File: config.mk
export PLATFORM = asap7
export DESIGN_NAME = audio_mixer_flat
export DESIGN_NICKNAME = d
export VERILOG_FILES = /design/src/rtl/audio_mixer_if.sv /design/src/rtl/audio_mixer.sv /design/src/flat_wrapper.sv
export SDC_FILE = /design/constraint.sdc
export NUM_CORES = 1
export LEC_CHECK = 0
export BUFFER_PORTS_ARGS = -buffer_cell BUFx2_ASAP7_75t_R
export CAP_MARGIN = 20
export CORE_UTILIZATION = 45
export CORNER = TC
export CTS_CLUSTER_SIZE = 14
export DETAILED_ROUTE_END_ITERATION = 12
export SYNTH_ARGS = -nofsm -noshare
export SYNTH_HDL_FRONTEND = slang
export SYNTH_SLANG_ARGS = --single-unit
File: constraint.sdc
# times in ps, capacitances in fF
create_clock -name iCLK -period 1660 [get_ports iCLK]
set_clock_uncertainty 15 [all_clocks]
set_input_delay 166 -clock iCLK [delete_from_list [all_inputs] [get_ports iCLK]]
set_output_delay 166 -clock iCLK [all_outputs]
set_load 10 [all_outputs]
File: src/rtl/audio_mixer_if.sv
// Sample-request and mixed-output bundle of the three-channel audio mixer.
// The master side supplies source samples and gains; the slave side is the mixer.
interface audio_mixer_if;
  logic        iSAMPLE_EN;
  logic [7:0]  iCH0;
  logic [7:0]  iCH1;
  logic [7:0]  iCH2;
  logic [7:0]  iGAIN0;
  logic [7:0]  iGAIN1;
  logic [7:0]  iGAIN2;
  logic [15:0] oAUDIO_L;
  logic [15:0] oAUDIO_R;
  logic        oSAMPLE_VALID;
  logic        oBUSY;
  logic        oOVERRUN;

  modport master (
    output iSAMPLE_EN, iCH0, iCH1, iCH2, iGAIN0, iGAIN1, iGAIN2,
    input  oAUDIO_L, oAUDIO_R, oSAMPLE_VALID, oBUSY, oOVERRUN
  );

  modport slave (
    input  iSAMPLE_EN, iCH0, iCH1, iCH2, iGAIN0, iGAIN1, iGAIN2,
    output oAUDIO_L, oAUDIO_R, oSAMPLE_VALID, oBUSY, oOVERRUN
  );
endinterface

File: src/rtl/audio_mixer.sv
// Three-channel gain/pan mixer with one shared multiplier, saturating stereo output.
// Optional DC-blocking filter stage enabled by defining AUDIO_MIXER_DCBLOCK_EN.
module audio_mixer #(
  parameter logic [2:0] PAN_L = 3'b111,
  parameter logic [2:0] PAN_R = 3'b111
) (
  input  logic         iCLK,
  input  logic         iRST,
  audio_mixer_if.slave bus
);

  typedef enum logic [2:0] {
    IDLE = 3'd0,
    MAC0 = 3'd1,
    MAC1 = 3'd2,
    MAC2 = 3'd3,
    SAT  = 3'd4
`ifdef AUDIO_MIXER_DCBLOCK_EN
    ,DCB = 3'd5
`endif
  } state_e;

  function automatic logic signed [15:0] sat16(input logic signed [23:0] v);
    if (v > 24'sd32767) begin
      return 16'sh7FFF;
    end else if (v < -24'sd32768) begin
      return 16'sh8000;
    end else begin
      return v[15:0];
    end
  endfunction

  state_e             state_q, state_d;
  logic [7:0]         ch0_q, ch0_d, ch1_q, ch1_d, ch2_q, ch2_d;
  logic [7:0]         gain0_q, gain0_d, gain1_q, gain1_d, gain2_q, gain2_d;
  logic signed [19:0] acc_l_q, acc_l_d, acc_r_q, acc_r_d;
  logic signed [15:0] audio_l_q, audio_l_d, audio_r_q, audio_r_d;
  logic               valid_q, valid_d;
  logic               busy_q, busy_d;
  logic               overrun_q, overrun_d;

  logic [7:0]         ch_s;
  logic [7:0]         gain_s;
  logic               pan_l_s;
  logic               pan_r_s;
  logic signed [8:0]  diff_s;
  logic signed [8:0]  gain_ext_s;
  logic signed [17:0] prod_s;
  logic signed [19:0] prod_ext_s;
  logic signed [15:0] sat_l_s;
  logic signed [15:0] sat_r_s;

`ifdef AUDIO_MIXER_DCBLOCK_EN
  logic signed [15:0] x_l_q, x_l_d, x_r_q, x_r_d;
  logic signed [15:0] xp_l_q, xp_l_d, xp_r_q, xp_r_d;
  logic signed [23:0] yp_l_q, yp_l_d, yp_r_q, yp_r_d;
  logic signed [23:0] y_l_s;
  logic signed [23:0] y_r_s;
`endif

  // Operand select for the shared multiplier, one channel per MAC state.
  always_comb begin
    ch_s    = ch0_q;
    gain_s  = gain0_q;
    pan_l_s = 1'b0;
    pan_r_s = 1'b0;
    case (state_q)
      MAC0: begin
        ch_s    = ch0_q;
        gain_s  = gain0_q;
        pan_l_s = PAN_L[0];
        pan_r_s = PAN_R[0];
      end
      MAC1: begin
        ch_s    = ch1_q;
        gain_s  = gain1_q;
        pan_l_s = PAN_L[1];
        pan_r_s = PAN_R[1];
      end
      MAC2: begin
        ch_s    = ch2_q;
        gain_s  = gain2_q;
        pan_l_s = PAN_L[2];
        pan_r_s = PAN_R[2];
      end
      default: begin
        pan_l_s = 1'b0;
        pan_r_s = 1'b0;
      end
    endcase
  end

  assign diff_s     = $signed({1'b0, ch_s} - 9'd128);
  assign gain_ext_s = $signed({1'b0, gain_s});
  assign prod_s     = diff_s * gain_ext_s;
  assign prod_ext_s = {{2{prod_s[17]}}, prod_s};
  // acc*2 is exactly representable in 21 bits, widened to 24 for the clamp.
  assign sat_l_s    = sat16({{3{acc_l_q[19]}}, acc_l_q, 1'b0});
  assign sat_r_s    = sat16({{3{acc_r_q[19]}}, acc_r_q, 1'b0});

`ifdef AUDIO_MIXER_DCBLOCK_EN
  assign y_l_s = {{8{x_l_q[15]}}, x_l_q} - {{8{xp_l_q[15]}}, xp_l_q} + yp_l_q - (yp_l_q >>> 8);
  assign y_r_s = {{8{x_r_q[15]}}, x_r_q} - {{8{xp_r_q[15]}}, xp_r_q} + yp_r_q - (yp_r_q >>> 8);
`endif

  // Next-state, datapath and output computation for the sample FSM.
  always_comb begin
    state_d   = state_q;
    ch0_d     = ch0_q;
    ch1_d     = ch1_q;
    ch2_d     = ch2_q;
    gain0_d   = gain0_q;
    gain1_d   = gain1_q;
    gain2_d   = gain2_q;
    acc_l_d   = acc_l_q;
    acc_r_d   = acc_r_q;
    audio_l_d = audio_l_q;
    audio_r_d = audio_r_q;
    valid_d   = 1'b0;
    overrun_d = bus.iSAMPLE_EN && (state_q != IDLE);
`ifdef AUDIO_MIXER_DCBLOCK_EN
    x_l_d  = x_l_q;
    x_r_d  = x_r_q;
    xp_l_d = xp_l_q;
    xp_r_d = xp_r_q;
    yp_l_d = yp_l_q;
    yp_r_d = yp_r_q;
`endif
    case (state_q)
      IDLE: begin
        if (bus.iSAMPLE_EN) begin
          ch0_d   = bus.iCH0;
          ch1_d   = bus.iCH1;
          ch2_d   = bus.iCH2;
          gain0_d = bus.iGAIN0;
          gain1_d = bus.iGAIN1;
          gain2_d = bus.iGAIN2;
          acc_l_d = 20'sd0;
          acc_r_d = 20'sd0;
          state_d = MAC0;
        end else begin
          state_d = IDLE;
        end
      end
      MAC0, MAC1, MAC2: begin
        if (pan_l_s) begin
          acc_l_d = acc_l_q + prod_ext_s;
        end else begin
          acc_l_d = acc_l_q;
        end
        if (pan_r_s) begin
          acc_r_d = acc_r_q + prod_ext_s;
        end else begin
          acc_r_d = acc_r_q;
        end
        if (state_q == MAC0) begin
          state_d = MAC1;
        end else if (state_q == MAC1) begin
          state_d = MAC2;
        end else begin
          state_d = SAT;
        end
      end
`ifdef AUDIO_MIXER_DCBLOCK_EN
      SAT: begin
        x_l_d   = sat_l_s;
        x_r_d   = sat_r_s;
        state_d = DCB;
      end
      DCB: begin
        audio_l_d = sat16(y_l_s);
        audio_r_d = sat16(y_r_s);
        xp_l_d    = x_l_q;
        xp_r_d    = x_r_q;
        yp_l_d    = y_l_s;
        yp_r_d    = y_r_s;
        valid_d   = 1'b1;
        state_d   = IDLE;
      end
`else
      SAT: begin
        audio_l_d = sat_l_s;
        audio_r_d = sat_r_s;
        valid_d   = 1'b1;
        state_d   = IDLE;
      end
`endif
      default: begin
        state_d = IDLE;
      end
    endcase
    busy_d = (state_d != IDLE);
  end

  // State and datapath registers with asynchronous active-high reset.
  always_ff @(posedge iCLK or posedge iRST) begin
    if (iRST) begin
      state_q   <= IDLE;
      ch0_q     <= 8'd0;
      ch1_q     <= 8'd0;
      ch2_q     <= 8'd0;
      gain0_q   <= 8'd0;
      gain1_q   <= 8'd0;
      gain2_q   <= 8'd0;
      acc_l_q   <= 20'sd0;
      acc_r_q   <= 20'sd0;
      audio_l_q <= 16'sd0;
      audio_r_q <= 16'sd0;
      valid_q   <= 1'b0;
      busy_q    <= 1'b0;
      overrun_q <= 1'b0;
`ifdef AUDIO_MIXER_DCBLOCK_EN
      x_l_q     <= 16'sd0;
      x_r_q     <= 16'sd0;
      xp_l_q    <= 16'sd0;
      xp_r_q    <= 16'sd0;
      yp_l_q    <= 24'sd0;
      yp_r_q    <= 24'sd0;
`endif
    end else begin
      state_q   <= state_d;
      ch0_q     <= ch0_d;
      ch1_q     <= ch1_d;
      ch2_q     <= ch2_d;
      gain0_q   <= gain0_d;
      gain1_q   <= gain1_d;
      gain2_q   <= gain2_d;
      acc_l_q   <= acc_l_d;
      acc_r_q   <= acc_r_d;
      audio_l_q <= audio_l_d;
      audio_r_q <= audio_r_d;
      valid_q   <= valid_d;
      busy_q    <= busy_d;
      overrun_q <= overrun_d;
`ifdef AUDIO_MIXER_DCBLOCK_EN
      x_l_q     <= x_l_d;
      x_r_q     <= x_r_d;
      xp_l_q    <= xp_l_d;
      xp_r_q    <= xp_r_d;
      yp_l_q    <= yp_l_d;
      yp_r_q    <= yp_r_d;
`endif
    end
  end

  assign bus.oAUDIO_L      = audio_l_q;
  assign bus.oAUDIO_R      = audio_r_q;
  assign bus.oSAMPLE_VALID = valid_q;
  assign bus.oBUSY         = busy_q;
  assign bus.oOVERRUN      = overrun_q;

endmodule

File: src/flat_wrapper.sv
// flat-port wrapper written by rule: the top's interface ports become plain ports
module audio_mixer_flat 
#(
  parameter logic [2:0] PAN_L = 3'b111,
  parameter logic [2:0] PAN_R = 3'b111
)
  (iCLK, iRST, bus_iSAMPLE_EN, bus_iCH0, bus_iCH1, bus_iCH2, bus_iGAIN0, bus_iGAIN1, bus_iGAIN2, bus_oAUDIO_L, bus_oAUDIO_R, bus_oSAMPLE_VALID, bus_oBUSY, bus_oOVERRUN);
  audio_mixer_if bus_i ();
  input  logic iCLK;
  input  logic iRST;
  input wire logic [$bits(bus_i.iSAMPLE_EN)-1:0] bus_iSAMPLE_EN;
  input wire logic [$bits(bus_i.iCH0)-1:0] bus_iCH0;
  input wire logic [$bits(bus_i.iCH1)-1:0] bus_iCH1;
  input wire logic [$bits(bus_i.iCH2)-1:0] bus_iCH2;
  input wire logic [$bits(bus_i.iGAIN0)-1:0] bus_iGAIN0;
  input wire logic [$bits(bus_i.iGAIN1)-1:0] bus_iGAIN1;
  input wire logic [$bits(bus_i.iGAIN2)-1:0] bus_iGAIN2;
  output wire logic [$bits(bus_i.oAUDIO_L)-1:0] bus_oAUDIO_L;
  output wire logic [$bits(bus_i.oAUDIO_R)-1:0] bus_oAUDIO_R;
  output wire logic [$bits(bus_i.oSAMPLE_VALID)-1:0] bus_oSAMPLE_VALID;
  output wire logic [$bits(bus_i.oBUSY)-1:0] bus_oBUSY;
  output wire logic [$bits(bus_i.oOVERRUN)-1:0] bus_oOVERRUN;
  assign bus_i.iSAMPLE_EN = bus_iSAMPLE_EN;
  assign bus_i.iCH0 = bus_iCH0;
  assign bus_i.iCH1 = bus_iCH1;
  assign bus_i.iCH2 = bus_iCH2;
  assign bus_i.iGAIN0 = bus_iGAIN0;
  assign bus_i.iGAIN1 = bus_iGAIN1;
  assign bus_i.iGAIN2 = bus_iGAIN2;
  assign bus_oAUDIO_L = bus_i.oAUDIO_L;
  assign bus_oAUDIO_R = bus_i.oAUDIO_R;
  assign bus_oSAMPLE_VALID = bus_i.oSAMPLE_VALID;
  assign bus_oBUSY = bus_i.oBUSY;
  assign bus_oOVERRUN = bus_i.oOVERRUN;
  audio_mixer #(.PAN_L(PAN_L), .PAN_R(PAN_R)) u_core (.iCLK(iCLK), .iRST(iRST), .bus(bus_i));
endmodule
Yosys cells after proc, flatten, opt, wreduce, memory -nomap -nowiden
Index checks and enable logic that the tools add are counted.
{ "classes": {"n_addsub": 3, "n_mul": 1, "n_lt_le_gt_ge": 4, "eq_ne": 6, "muxes": 17, "reduce_logical": 8} }
{ "op_table": {"columns": ["cell", "count"], "rows": [
  ["20-bit one-hot mux with 2 select lines", 2],
  ["16-bit 2-to-1 mux", 4],
  ["20-bit 2-to-1 mux", 3],
  ["21-bit by 16-bit > comparator with 1-bit output (second input constant)", 2],
  ["21-bit by 16-bit less-than comparator with 1-bit output (second input constant)", 2],
  ["20-bit by 18-bit adder with 20-bit output", 2],
  ["8-bit one-hot mux with 2 select lines", 2],
  ["9-bit by 9-bit multiplier with 18-bit output", 1],
  ["8-bit by 8-bit subtractor with 9-bit output (second input constant)", 1],
  ["3-bit by 2-bit == test with 1-bit output (second input constant)", 2],
  ["3-bit 2-to-1 mux", 2],
  ["3-bit one-hot mux with 2 select lines", 1],
  ["3-bit nonzero test", 2],
  ["3-bit by 1-bit == test with 1-bit output (second input constant)", 1],
  ["3-bit == test (second input constant)", 1],
  ["3-bit zero test", 1],
  ["1-bit 2-to-1 mux", 3],
  ["3-bit AND reduction", 1],
  ["3-bit OR reduction", 1],
  ["2-bit by 1-bit != test with 1-bit output (second input constant)", 1],
  ["2-bit != test (second input constant)", 1],
  ["2-bit AND reduction", 1],
  ["2-bit nonzero test", 1],
  ["1-bit logical AND", 1]
]} }
{ "totals": {"register_bits": 126, "output_inout_bits": 35} }

Depth between registers and ports, before layout
Gate-level depths: netlist of run 1.
{ "depth": {"word_depth": 7, "depth_mapped": 32} }

Worst setup path before layout of run 1
Ideal clock, no wire load.
{ "synth_timing": {"path_type": "register to register", "from": "register u_core.state_q[0]", "to": "register u_core.acc_r_q[16]", "setup_ps": 8.7, "t_arrival_ps": 1073.0, "required_ps": 1636.3, "slack_ps": 563.3, "path_stages_with_launch": 30, "n_path_buf": 3, "synth_period_minus_slack_ps": 1096.7, "cell_sequence": "DFFASRHQNx1 BUFx6f BUFx2 AND2x2 AO21x1 AND2x2 AO21x1 BUFx2 OR2x2 FAx1 FAx1 XOR2x2 FAx1 XNOR2x2 OR3x1 OR2x2 AO21x1 AND2x2 XNOR2x2 FAx1 MAJx2 OR2x2 AO32x1 AO33x2 OA211x2 OA22x2 MAJx2 OA21x2 OA211x2 OR3x1"} }
{ "synth_via": {"elab_chain_cells": 7, "elab_cells_between_ends": 17} }
{ "synth_rtl": {"columns": ["element", "line", "rtl"], "rows": [
  ["start: declaration", "audio_mixer.sv:33", "state_e state_q, state_d;"],
  ["start signal: assignment", "audio_mixer.sv:221", "state_q <= state_d;"],
  ["3-bit by 2-bit == test with 1-bit output", "audio_mixer.sv:67, audio_mixer.sv:129", null],
  ["8-bit one-hot mux with 2 select lines", "audio_mixer.sv:67", "case (state_q)"],
  ["8-bit by 8-bit subtractor with 9-bit output", "audio_mixer.sv:93", "assign diff_s = $signed({1'b0, ch_s} - 9'd128);"],
  ["9-bit by 9-bit multiplier with 18-bit output", "audio_mixer.sv:95", "assign prod_s = diff_s * gain_ext_s;"],
  ["20-bit by 18-bit adder with 20-bit output", "audio_mixer.sv:152", "acc_r_d = acc_r_q + prod_ext_s;"],
  ["20-bit 2-to-1 mux", "audio_mixer.sv:151", "if (pan_r_s) begin"],
  ["20-bit one-hot mux with 2 select lines", "audio_mixer.sv:129", "case (state_q)"],
  ["end signal: assignment", "audio_mixer.sv:229", "acc_r_q <= acc_r_d;"],
  ["end: declaration", "audio_mixer.sv:36", "logic signed [19:0] acc_l_q, acc_l_d, acc_r_q, acc_r_d;"]
]} }
Parallel ways exist; a longest one is shown, timed or not. The select of a mux whose other input is x is not followed.
A chain may end at the register's enable or synchronous reset.

Worst setup path in the final report of run 1
Same ends and word-level chain as after synthesis.

==> reports/metrics.csv, run 1 <==
metric;value;unit
CP peak stage delay;118;ps
r2r setup slk;414;ps
HP Start;u_core.bus.oAUDIO_L[0];
Via Count;10700;
Crit path arrival time;1309;ps
startpoint types;flop;
Total Routing Usage GR;8.94;%
hold depth;2;
DIE AREA;425;sq um
Async S/R FF share, synth;100;%
Worst Path Max Fanout;21;
GRT Residual Overflow;0;
drt total wl;3040;um
Num CTS Buffers;17;
Top Family by Delay on Critical Path;adder cells;
min-delay worst type;reg2reg;
setup TNS;0;ps
share of cells above drive strength 1;32.7;%
Sink Count;126;
Die Y-Extent;20.6;um
reg2reg end;u_core.acc_r_q[16];
Routed Antenna Nets;0;
Die X;20.6;um
vias in the first global route;9835;
wire length per cell;2.07;um
synth top area cells;DFFASRHQNx1 31%, FAx1 7.5%, AO21x1 5.7%, OA21x2 5.6%, XNOR2x2 5.0%;
pin count of the biggest net entering global routing;109;
R2R cell count;25;
first-pass GRT wire length;4990;um
Worst Hold Path EP;u_core.bus.oAUDIO_L[0];
post-synthesis sequential area ratio;30.7;%
Layout area overhead;9.41;%
Critical Path RT;1722;ps
Synth Warn #;1;
RSZ-0062 raised after global routing;no;
Post-CTS Setup Inserts;0;
TritonCTS clock tree;done;
most frequent CP cell;FAx1;
clk slew on worst S/H paths;14;ps
routability cong.;0.558;
fmax;0.802;GHz
Slew HR;17.8;%
core footprint;341;sq um
Setup Crit Path Kind;reg2reg;
post-cts resize count;0;
CP Buf/Inv Count;2;
# nets final;1431;
Setup-failing EPs final;0;
I/O Buffers;85;
run status;completed;
hold_buf cts;0;
cell area after synthesis;156;sq um
DRT Pass-1 Iters;4;
ANT cells;0;
Final Critical Period;1246;ps
Final Hold Vio Count;0;
Least-Margin Pin Slew;263;ps
Mean Syn Cell Area;0.133;sq um
CTS Buffer Depth;2;
Yosys reg bits;126;
Clock Root Buffer;BUFx4;
MaxCap Viol Count;0;
Vias/cell;7.28;
Post-Synthesis Cells;1175;
1st-iter DRT viols;250;
H-tree depth;4;
post-DP HPWL;2290;um
crit end category;flop;
most frequent cells in the layout;126 x DFFASRHQNx1, 126 x TIEHIx1, 124 x INVx1, 101 x AO21x1, 86 x BUFx2;
worst skew pair latency;94;ps
CP max-delay cell;DFFASRHQNx1;
I/O Pins;86;
Reg2Reg Launch Point;u_core.state_q[0];
Core Rows;68;
Yosys cell types;46;
Top FF cell, synth;DFFASRHQNx1;
Slew Viols, Final;0;
initial core utilization;45.7;%
Yosys top cell area share;30.7;%
largest area contributor in the netlist;DFFASRHQNx1;
period utilization;75.1;%
drt drc;0;
[cell usage after synthesis, drive strengths merged, types with 40 or more instances]
library cell,number
NAND2,69
FA,57
AO21,101
DFFASRHQN,126
BUF,85
OR2,43
OA21,85
XNOR2,51
NOR2,67
AOI21,40
INV,129
AND2,55
[state kept, by name, indices dropped and copies added, names as in the netlist]
register / count
u_core.ch1_q: 8
u_core.ch0_q: 8
u_core.acc_r_q: 20
u_core.bus.oOVERRUN: 1
u_core.bus.oAUDIO_R: 16
u_core.bus.oBUSY: 1
u_core.bus.oSAMPLE_VALID: 1
u_core.gain2_q: 8
u_core.gain1_q: 8
u_core.gain0_q: 8
u_core.acc_l_q: 20
u_core.state_q: 3
u_core.ch2_q: 8
u_core.bus.oAUDIO_L: 16
[per-layer routing]
layer / global-route usage (%) / wire length [um] / part of all wire [%]
M7: 0 / 0 / 0
M6: 0 / 0 / 0
M5: 1.91 / 52 / 1.7
M4: 2.39 / 229 / 7.5
M3: 17.8 / 1510 / 50
M2: 21.6 / 1250 / 41
[tightest hold or removal path, stage by stage, from the launching register on]
cell and delay [ps]:
DFFASRHQNx1 52, INVx1 10, AO21x1 21
[area by class of cell]
type,count,area (sq um)
Tie cell,126,5.51
Inverter,129,5.73
Clock inverter,3,0.233
Fill cell,1878,171
Clock buffer,26,4.96
Timing Repair Buffer,89,6.66
Tap cell,136,3.97
Sequential cell,126,47.8
Multi-Input combinational cell,834,95.6
[worst max-delay path by stage]
stage               depth (start not counted)         startpoint  slack [ps]                 end
global placement                           25  u_core.state_q[0]         437  u_core.acc_l_q[16]
CTS                                        25  u_core.state_q[0]         419  u_core.acc_r_q[16]
global route                               25  u_core.state_q[0]         355  u_core.acc_r_q[18]
floorplan                                  29  u_core.state_q[0]         563  u_core.acc_r_q[16]
detailed placement                         25  u_core.state_q[0]         425  u_core.acc_r_q[16]
finish                                     25  u_core.state_q[0]         414  u_core.acc_r_q[16]
[through the flow]
stage / instance area, sq um / std cells / utilization [%] / hold WS [ps] / setup WS (ps)
after detailed placement: 165 / 1440 / 48.4 / 54.7 / 425
after floorplan: 161 / 1300 / - / 53.3 / 563
after global routing: 170 / 1469 / 50.0 / 57.1 / 355
after global placement: 165 / 1440 / 48.4 / 54.8 / 437
final: 170 / 1469 / 50.0 / 54.5 / 414
after CTS: 170 / 1469 / 50.0 / 54.8 / 419
[kinds of logic after synthesis]
family / after synthesis / synth area share [%]
buffers and inverters: 214 / 7.94
adder cells (fa/ha/maj): 72 / 8.73
AND/OR/NAND/NOR: 352 / 20.7
XOR/XNOR: 74 / 7.64
other: 1 / 0.0281
AO/OA/AOI/OAI: 336 / 24.3
flip-flops: 126 / 30.7
Power of run 1 is not shown: default switching activity piles up to over one toggle a cycle in this logic, so the estimate is an artifact.
==> run 2, diff against run 1 <==
--- a/config.mk
+++ b/config.mk
@@ -5,6 +5,7 @@
 export SDC_FILE = /design/constraint.sdc
 export NUM_CORES = 1
 export LEC_CHECK = 0
+export ABC_AREA = 1
 export BUFFER_PORTS_ARGS = -buffer_cell BUFx2_ASAP7_75t_R
 export CAP_MARGIN = 20
 export CORE_UTILIZATION = 45
==> constraint.sdc (replaced) <==
# times in ps, capacitances in fF
create_clock -name iCLK -period 1190 [get_ports iCLK]
set_clock_uncertainty 15 [all_clocks]
set_input_delay 119 -clock iCLK [delete_from_list [all_inputs] [get_ports iCLK]]
set_output_delay 119 -clock iCLK [all_outputs]
set_load 10 [all_outputs]
==> run 2 against run 1 <==
Against the previous run: die area decreased by 4.4%; sequential share of layout area grew 0.67 points; synthesized cell count decreased by 2.6%.
==> reports/metrics.csv, run 2 <==
metric;value;unit;change
Layout area overhead;12.4;%;
DRT Pass-1 Iters;3;;-1
initial core utilization;46.0;%;+0.28 points
Vias/cell;6.49;;-11%
Synth Warn #;1;;unchanged
fmax;0.927;GHz;+16%
Clock Root Buffer;BUFx4;;
clk slew on worst S/H paths;16;ps;+2 ps
Routed Antenna Nets;0;;unchanged
pin count of the biggest net entering global routing;73;;-33%
Setup-failing EPs final;0;;unchanged
CP startpoint;u_core.state_q[1];;
# nets final;1452;;+1.5%
setup TNS;0;ps;unchanged
core footprint;322;sq um;-5.5%
Final Hold Vio Count;0;;unchanged
most frequent cells in the layout;218 x INVx1, 163 x NOR2x1, 126 x DFFASRHQNx1, 126 x TIEHIx1, 85 x BUFx2;;
CP Buf/Inv Count;4;;+2
Yosys reg bits;126;;unchanged
post-cts resize count;0;;unchanged
H-tree depth;4;;unchanged
CP peak stage delay;116;ps;-2 ps
worst skew pair latency;86;ps;-8 ps
synth top area cells;DFFASRHQNx1 32%, NOR2x1 9.6%, FAx1 7.9%, INVx1 6.5%, XOR2x2 5.7%;;
share of cells above drive strength 1;20.3;%;-12 points
hold_buf cts;0;;unchanged
crit end category;flop;;
largest area contributor in the netlist;DFFASRHQNx1;;
Reg2Reg Launch Point;u_core.state_q[1];;
I/O Buffers;85;;unchanged
Die Y-Extent;20.1;um;-2.2%
min-delay worst type;in2reg;;
post-DP HPWL;2150;um;-6.2%
Util after Layout;51.6;%;+1.7 points
post-route insts no fill;1488;;+1.3%
first-pass GRT wire length;4540;um;-9.1%
Least-Margin Pin Slew;251;ps;-11.8 ps
post-synthesis sequential area ratio;32.2;%;+1.6 points
Cell Area, Placed;161;sq um;-2.5%
number of fill cells in the layout;1785;;-5.0%
1st-iter DRT viols;201;;-20%
Final Critical Period;1079;ps;-168 ps
Slew HR;21.5;%;+3.7 points
vias in the first global route;9138;;-7.1%
wire length per cell;1.83;um;-12%
DR WL M3;1390;um;-8.5%
Yosys top cell area share;32.2;%;+1.6 points
routability cong.;0.559;;+0.20%
startpoint types;flop;;
CTS Buffer Depth;2;;unchanged
RSZ-0062 raised after global routing;no;;
Async S/R FF share, synth;100;%;unchanged
Yosys cell types;38;;-17%
I/O Pins;86;;unchanged
count leader, synth;INVx1;;
design area;166;sq um;-2.3%
Post-CTS Setup Inserts;0;;unchanged
Die X;20.1;um;-2.2%
HP Start;bus_iGAIN0[0];;
MaxCap Viol Count;0;;unchanged
Sink Count;126;;unchanged
most common cell after layout, fill and taps aside;INVx1;;
drt total wl;2720;um;-11%
ANT cells;0;;unchanged
Post-Synthesis Cells;1144;;-2.6%
DRT M2 WL;1100;um;-12%
Worst Path Max Fanout;17;;-19%
Top FF cell, synth;DFFASRHQNx1;;
CP max-delay cell;FAx1;;
drt drc;0;;unchanged
period utilization;90.6;%;+16 points
most frequent CP cell;FAx1;;
Setup Crit Path Kind;reg2reg;;
M4 wire length;192;um;-16%
Total Routing Usage GR;8.52;%;-0.42 points
DIE AREA;406;sq um;-4.4%
Via Count;9661;;-9.7%
cell area after synthesis;148;sq um;-4.9%
synth cell count leaders;219 x INVx1, 163 x NOR2x1, 126 x DFFASRHQNx1, 82 x AO21x1, 80 x NAND2x1;;
GRT Residual Overflow;0;;unchanged
run status;completed;;
Num CTS Buffers;17;;unchanged
Mean Syn Cell Area;0.129;sq um;-2.3%
Post-Place Cells;1457;;+1.2%
Core Rows;66;;-2.9%
Crit path arrival time;1127;ps;-182 ps
Top Family by Delay on Critical Path;adder cells;;
Critical Path RT;1238;ps;-484 ps
TritonCTS clock tree;done;;
Slew Viols, Final;0;;unchanged
Top Registers;u_core.acc_l_q (20), u_core.acc_r_q (20);;
[run 2: cell count changes after synthesis, moves of 39 or more]
| cell | previous run | this run |
|---|---|---|
| XNOR2x2 | 49 | 8 |
| BUFx2 | 69 | 30 |
| NOR2x1 | 67 | 163 |
| OAI21x1 | 31 | 71 |
| OR2x2 | 43 | 3 |
| OA21x2 | 85 | 5 |
| INVx1 | 125 | 219 |
[run 2: kinds of logic (layout without fill, tap and decap cells)]
kind of cell / count (synthesis) / count (layout) / synth area share (%)
adders and majority gates: 61 / 61 / 8.21
buffers and inverters: 256 / 343 / 8.57
other: 1 / 126 / 0.0295
xor gates and xnor gates: 64 / 64 / 6.96
DFF: 126 / 126 / 32.2
and+or+nand+nor: 352 / 352 / 22.5
AOI/OAI and AO/OA: 284 / 284 / 21.5
[run 2: cell type report]
| cell class | count | area [sq um] | area share (%) |
|---|---|---|---|
| Tap cell | 132 | 3.85 | 2.31 |
| Inverter | 223 | 9.87 | 5.93 |
| Clock inverter | 10 | 1.14 | 0.683 |
| Timing Repair Buffer | 89 | 6.55 | 3.93 |
| Tie cell | 126 | 5.51 | 3.31 |
| Clock buffer | 21 | 4.16 | 2.50 |
| Sequential cell | 126 | 47.8 | 28.7 |
| Multi-Input combinational cell | 761 | 87.6 | 52.6 |
[run 2: stage by stage]
stage | worst slack [ps] | hold slack, ps
final | 111 | 37.7
after global routing | 70.5 | 31.6
after CTS | 114 | 34.0
after detailed placement | 116 | 43.6
after global placement | 124 | 43.0
after floorplan | 256 | 40.9
[run 2: metal layers]
metal / vias up / part of all wire, % / track usage (%)
M7: - / 0 / 0
M6: 0 / 0 / 0
M5: 0 / 1.7 / 1.74
M4: 48 / 7.1 / 2.13
M3: 418 / 51 / 17.5
M2: 5426 / 40 / 20.2
M1: 3769 / - / -
[run 2: final timing paths]
check / slack (ps) / cells after the start / to
max reg2reg: 111 / 25 / u_core.acc_r_q[16]
max in group asynchronous: 940 / 3 / u_core.acc_l_q[13]
min in group asynchronous: 44 / 2 / u_core.gain0_q[1]
min reg2reg: 42 / 1 / u_core.bus.oAUDIO_R[15]
min: 38 / 2 / u_core.gain0_q[0]
max: 111 / 25 / u_core.acc_r_q[16]
Power of run 2 is left out for the same reason.
==> run 3, diff against run 2 <==
--- a/config.mk
+++ b/config.mk
@@ -12,6 +12,8 @@
 export CORNER = TC
 export CTS_CLUSTER_SIZE = 14
 export DETAILED_ROUTE_END_ITERATION = 12
+export RECOVER_POWER = 25
+export SLEW_MARGIN = 10
 export SYNTH_ARGS = -nofsm -noshare
 export SYNTH_HDL_FRONTEND = slang
 export SYNTH_SLANG_ARGS = --single-unit
==> run 3 against run 2 <==
Against the previous run: the run now ends with max-capacitance violations, max-slew violations unresolved; flip-flop and latch count did not move; fmax did not move; worst hold slack is the same; global-route usage did not move.
==> reports/metrics.csv, run 3 (synthesis gave the netlist of run 2 again) <==
metric;value;unit;change
Top Registers;u_core.acc_l_q (20), u_core.acc_r_q (20);;
CP peak stage delay;116;ps;about the same
drt drc;0;;unchanged
min-delay worst type;in2reg;;
wire length per cell;1.83;um;unchanged
routability cong.;0.559;;unchanged
M4 wire length;192;um;unchanged
DRT Pass-1 Iters;3;;unchanged
Die X;20.1;um;unchanged
Die Y-Extent;20.1;um;unchanged
Final Hold Vio Count;0;;unchanged
hold_buf cts;0;;unchanged
failing checks;max-capacitance violations, max-slew violations;;
Vias/cell;6.49;;unchanged
Layout area overhead;12.3;%;about the same
CTS Buffer Depth;2;;unchanged
CP startpoint;u_core.state_q[1];;
Least-Margin Pin Slew;484;ps;+233 ps
DRT M2 WL;1100;um;about the same
1st-iter DRT viols;201;;unchanged
run status;complete, but fails checks;;
Setup-failing EPs final;0;;unchanged
Clock Root Buffer;BUFx4;;
share of cells above drive strength 1;20.2;%;-0.074 points
Total Routing Usage GR;8.52;%;unchanged
HP Start;bus_iGAIN0[0];;
number of fill cells in the layout;1784;;-0.056%
GRT Residual Overflow;0;;unchanged
Num CTS Buffers;17;;unchanged
most frequent cells in the layout;219 x INVx1, 163 x NOR2x1, 126 x DFFASRHQNx1, 126 x TIEHIx1, 86 x BUFx2;;
crit end category;flop;;
clk slew on worst S/H paths;16;ps;about the same
Slew HR;-51.2;%;-73 points
most common cell after layout, fill and taps aside;INVx1;;
CP max-delay cell;FAx1;;
Post-CTS Setup Inserts;0;;unchanged
TritonCTS clock tree;done;;
period utilization;90.6;%;unchanged
drt total wl;2720;um;unchanged
ANT cells;0;;unchanged
Sink Count;126;;unchanged
Routed Antenna Nets;0;;unchanged
DIE AREA;406;sq um;unchanged
Core Rows;66;;unchanged
I/O Buffers;85;;unchanged
worst skew pair latency;86;ps;about the same
initial core utilization;46.0;%;unchanged
post-DP HPWL;2150;um;unchanged
startpoint types;flop;;
RSZ-0062 raised after global routing;no;;
Worst Path Max Fanout;17;;unchanged
Crit path arrival time;1127;ps;about the same
Via Count;9661;;unchanged
setup TNS;0;ps;unchanged
H-tree depth;4;;unchanged
MaxCap Viol Count;1;;+1
pin count of the biggest net entering global routing;73;;unchanged
first-pass GRT wire length;4540;um;unchanged
Reg2Reg Launch Point;u_core.state_q[1];;
vias in the first global route;9138;;unchanged
# nets final;1452;;unchanged
Slew Viols, Final;129;;+129
DR WL M3;1390;um;unchanged
Final Critical Period;1079;ps;unchanged
core footprint;322;sq um;unchanged
Critical Path RT;1238;ps;about the same
post-cts resize count;0;;unchanged
Setup Crit Path Kind;reg2reg;;
I/O Pins;86;;unchanged
fmax;0.927;GHz;unchanged
most frequent CP cell;FAx1;;
-- run 3: cell types whose count changed in the layout (fill, tap and decap cells not counted) --
cell,change
BUFx3,-1
INVx1,+1
INVx3,-1
BUFx2,+1
-- run 3: per-stage QoR --
step	setup WS, ps	cell area [sq um]	utilization (%)	cells	hold slack, ps
CTS	114	166	51.6	1488	34.0
detailed placement	116	161	50.0	1457	43.6
floorplan	256	154	-	1269	40.9
finish	111	166	51.6	1488	37.7
global route	70.5	166	51.6	1488	31.6
global placement	124	161	50.0	1457	43.0
-- run 3: critical path, delay by kind of cell (launching register included) --
| kind | cells | cell delay [ps] |
|---|---|---|
| buffers and inverters | 4 | 121 |
| adder cells (fa/ha/maj) | 7 | 418 |
| AND/OR/NAND/NOR | 8 | 265 |
| AO/OA/AOI/OAI | 6 | 124 |
| flip-flops | 1 | 107 |
-- run 3: final timing paths --
kind / to / slack (ps) / depth (start not counted)
max in group asynchronous: u_core.acc_l_q[13] / 744 / 3
min in group asynchronous: u_core.gain0_q[1] / 133 / 2
worst min register to register: u_core.bus.oAUDIO_R[15] / 42 / 1
worst max-delay path: u_core.acc_r_q[16] / 111 / 25
worst min-delay path: u_core.gain0_q[0] / 38 / 2
worst max register to register: u_core.acc_r_q[16] / 111 / 25
-- run 3: layout make-up --
type                            instances  area (sq um)  share of cell area (%)
Timing Repair Buffer                   89          6.53                    3.93
Sequential cell                       126          47.8                    28.7
Tie cell                              126          5.51                    3.31
Tap cell                              132          3.85                    2.31
Clock buffer                           21          4.16                    2.50
Multi-Input combinational cell        761          87.6                    52.7
Inverter                              223          9.84                    5.91
Clock inverter                         10          1.14                   0.683
-- run 3: routing by layer --
metal / GRT usage, % / vias up / part of all wire (%)
M1: - / 3769 / -
M2: 20.2 / 5426 / 40
M3: 17.5 / 418 / 51
M4: 2.13 / 48 / 7.1
M5: 1.74 / 0 / 1.7
M6: 0 / 0 / 0
M7: 0 / - / 0
Power of run 3 is left out for the same reason.
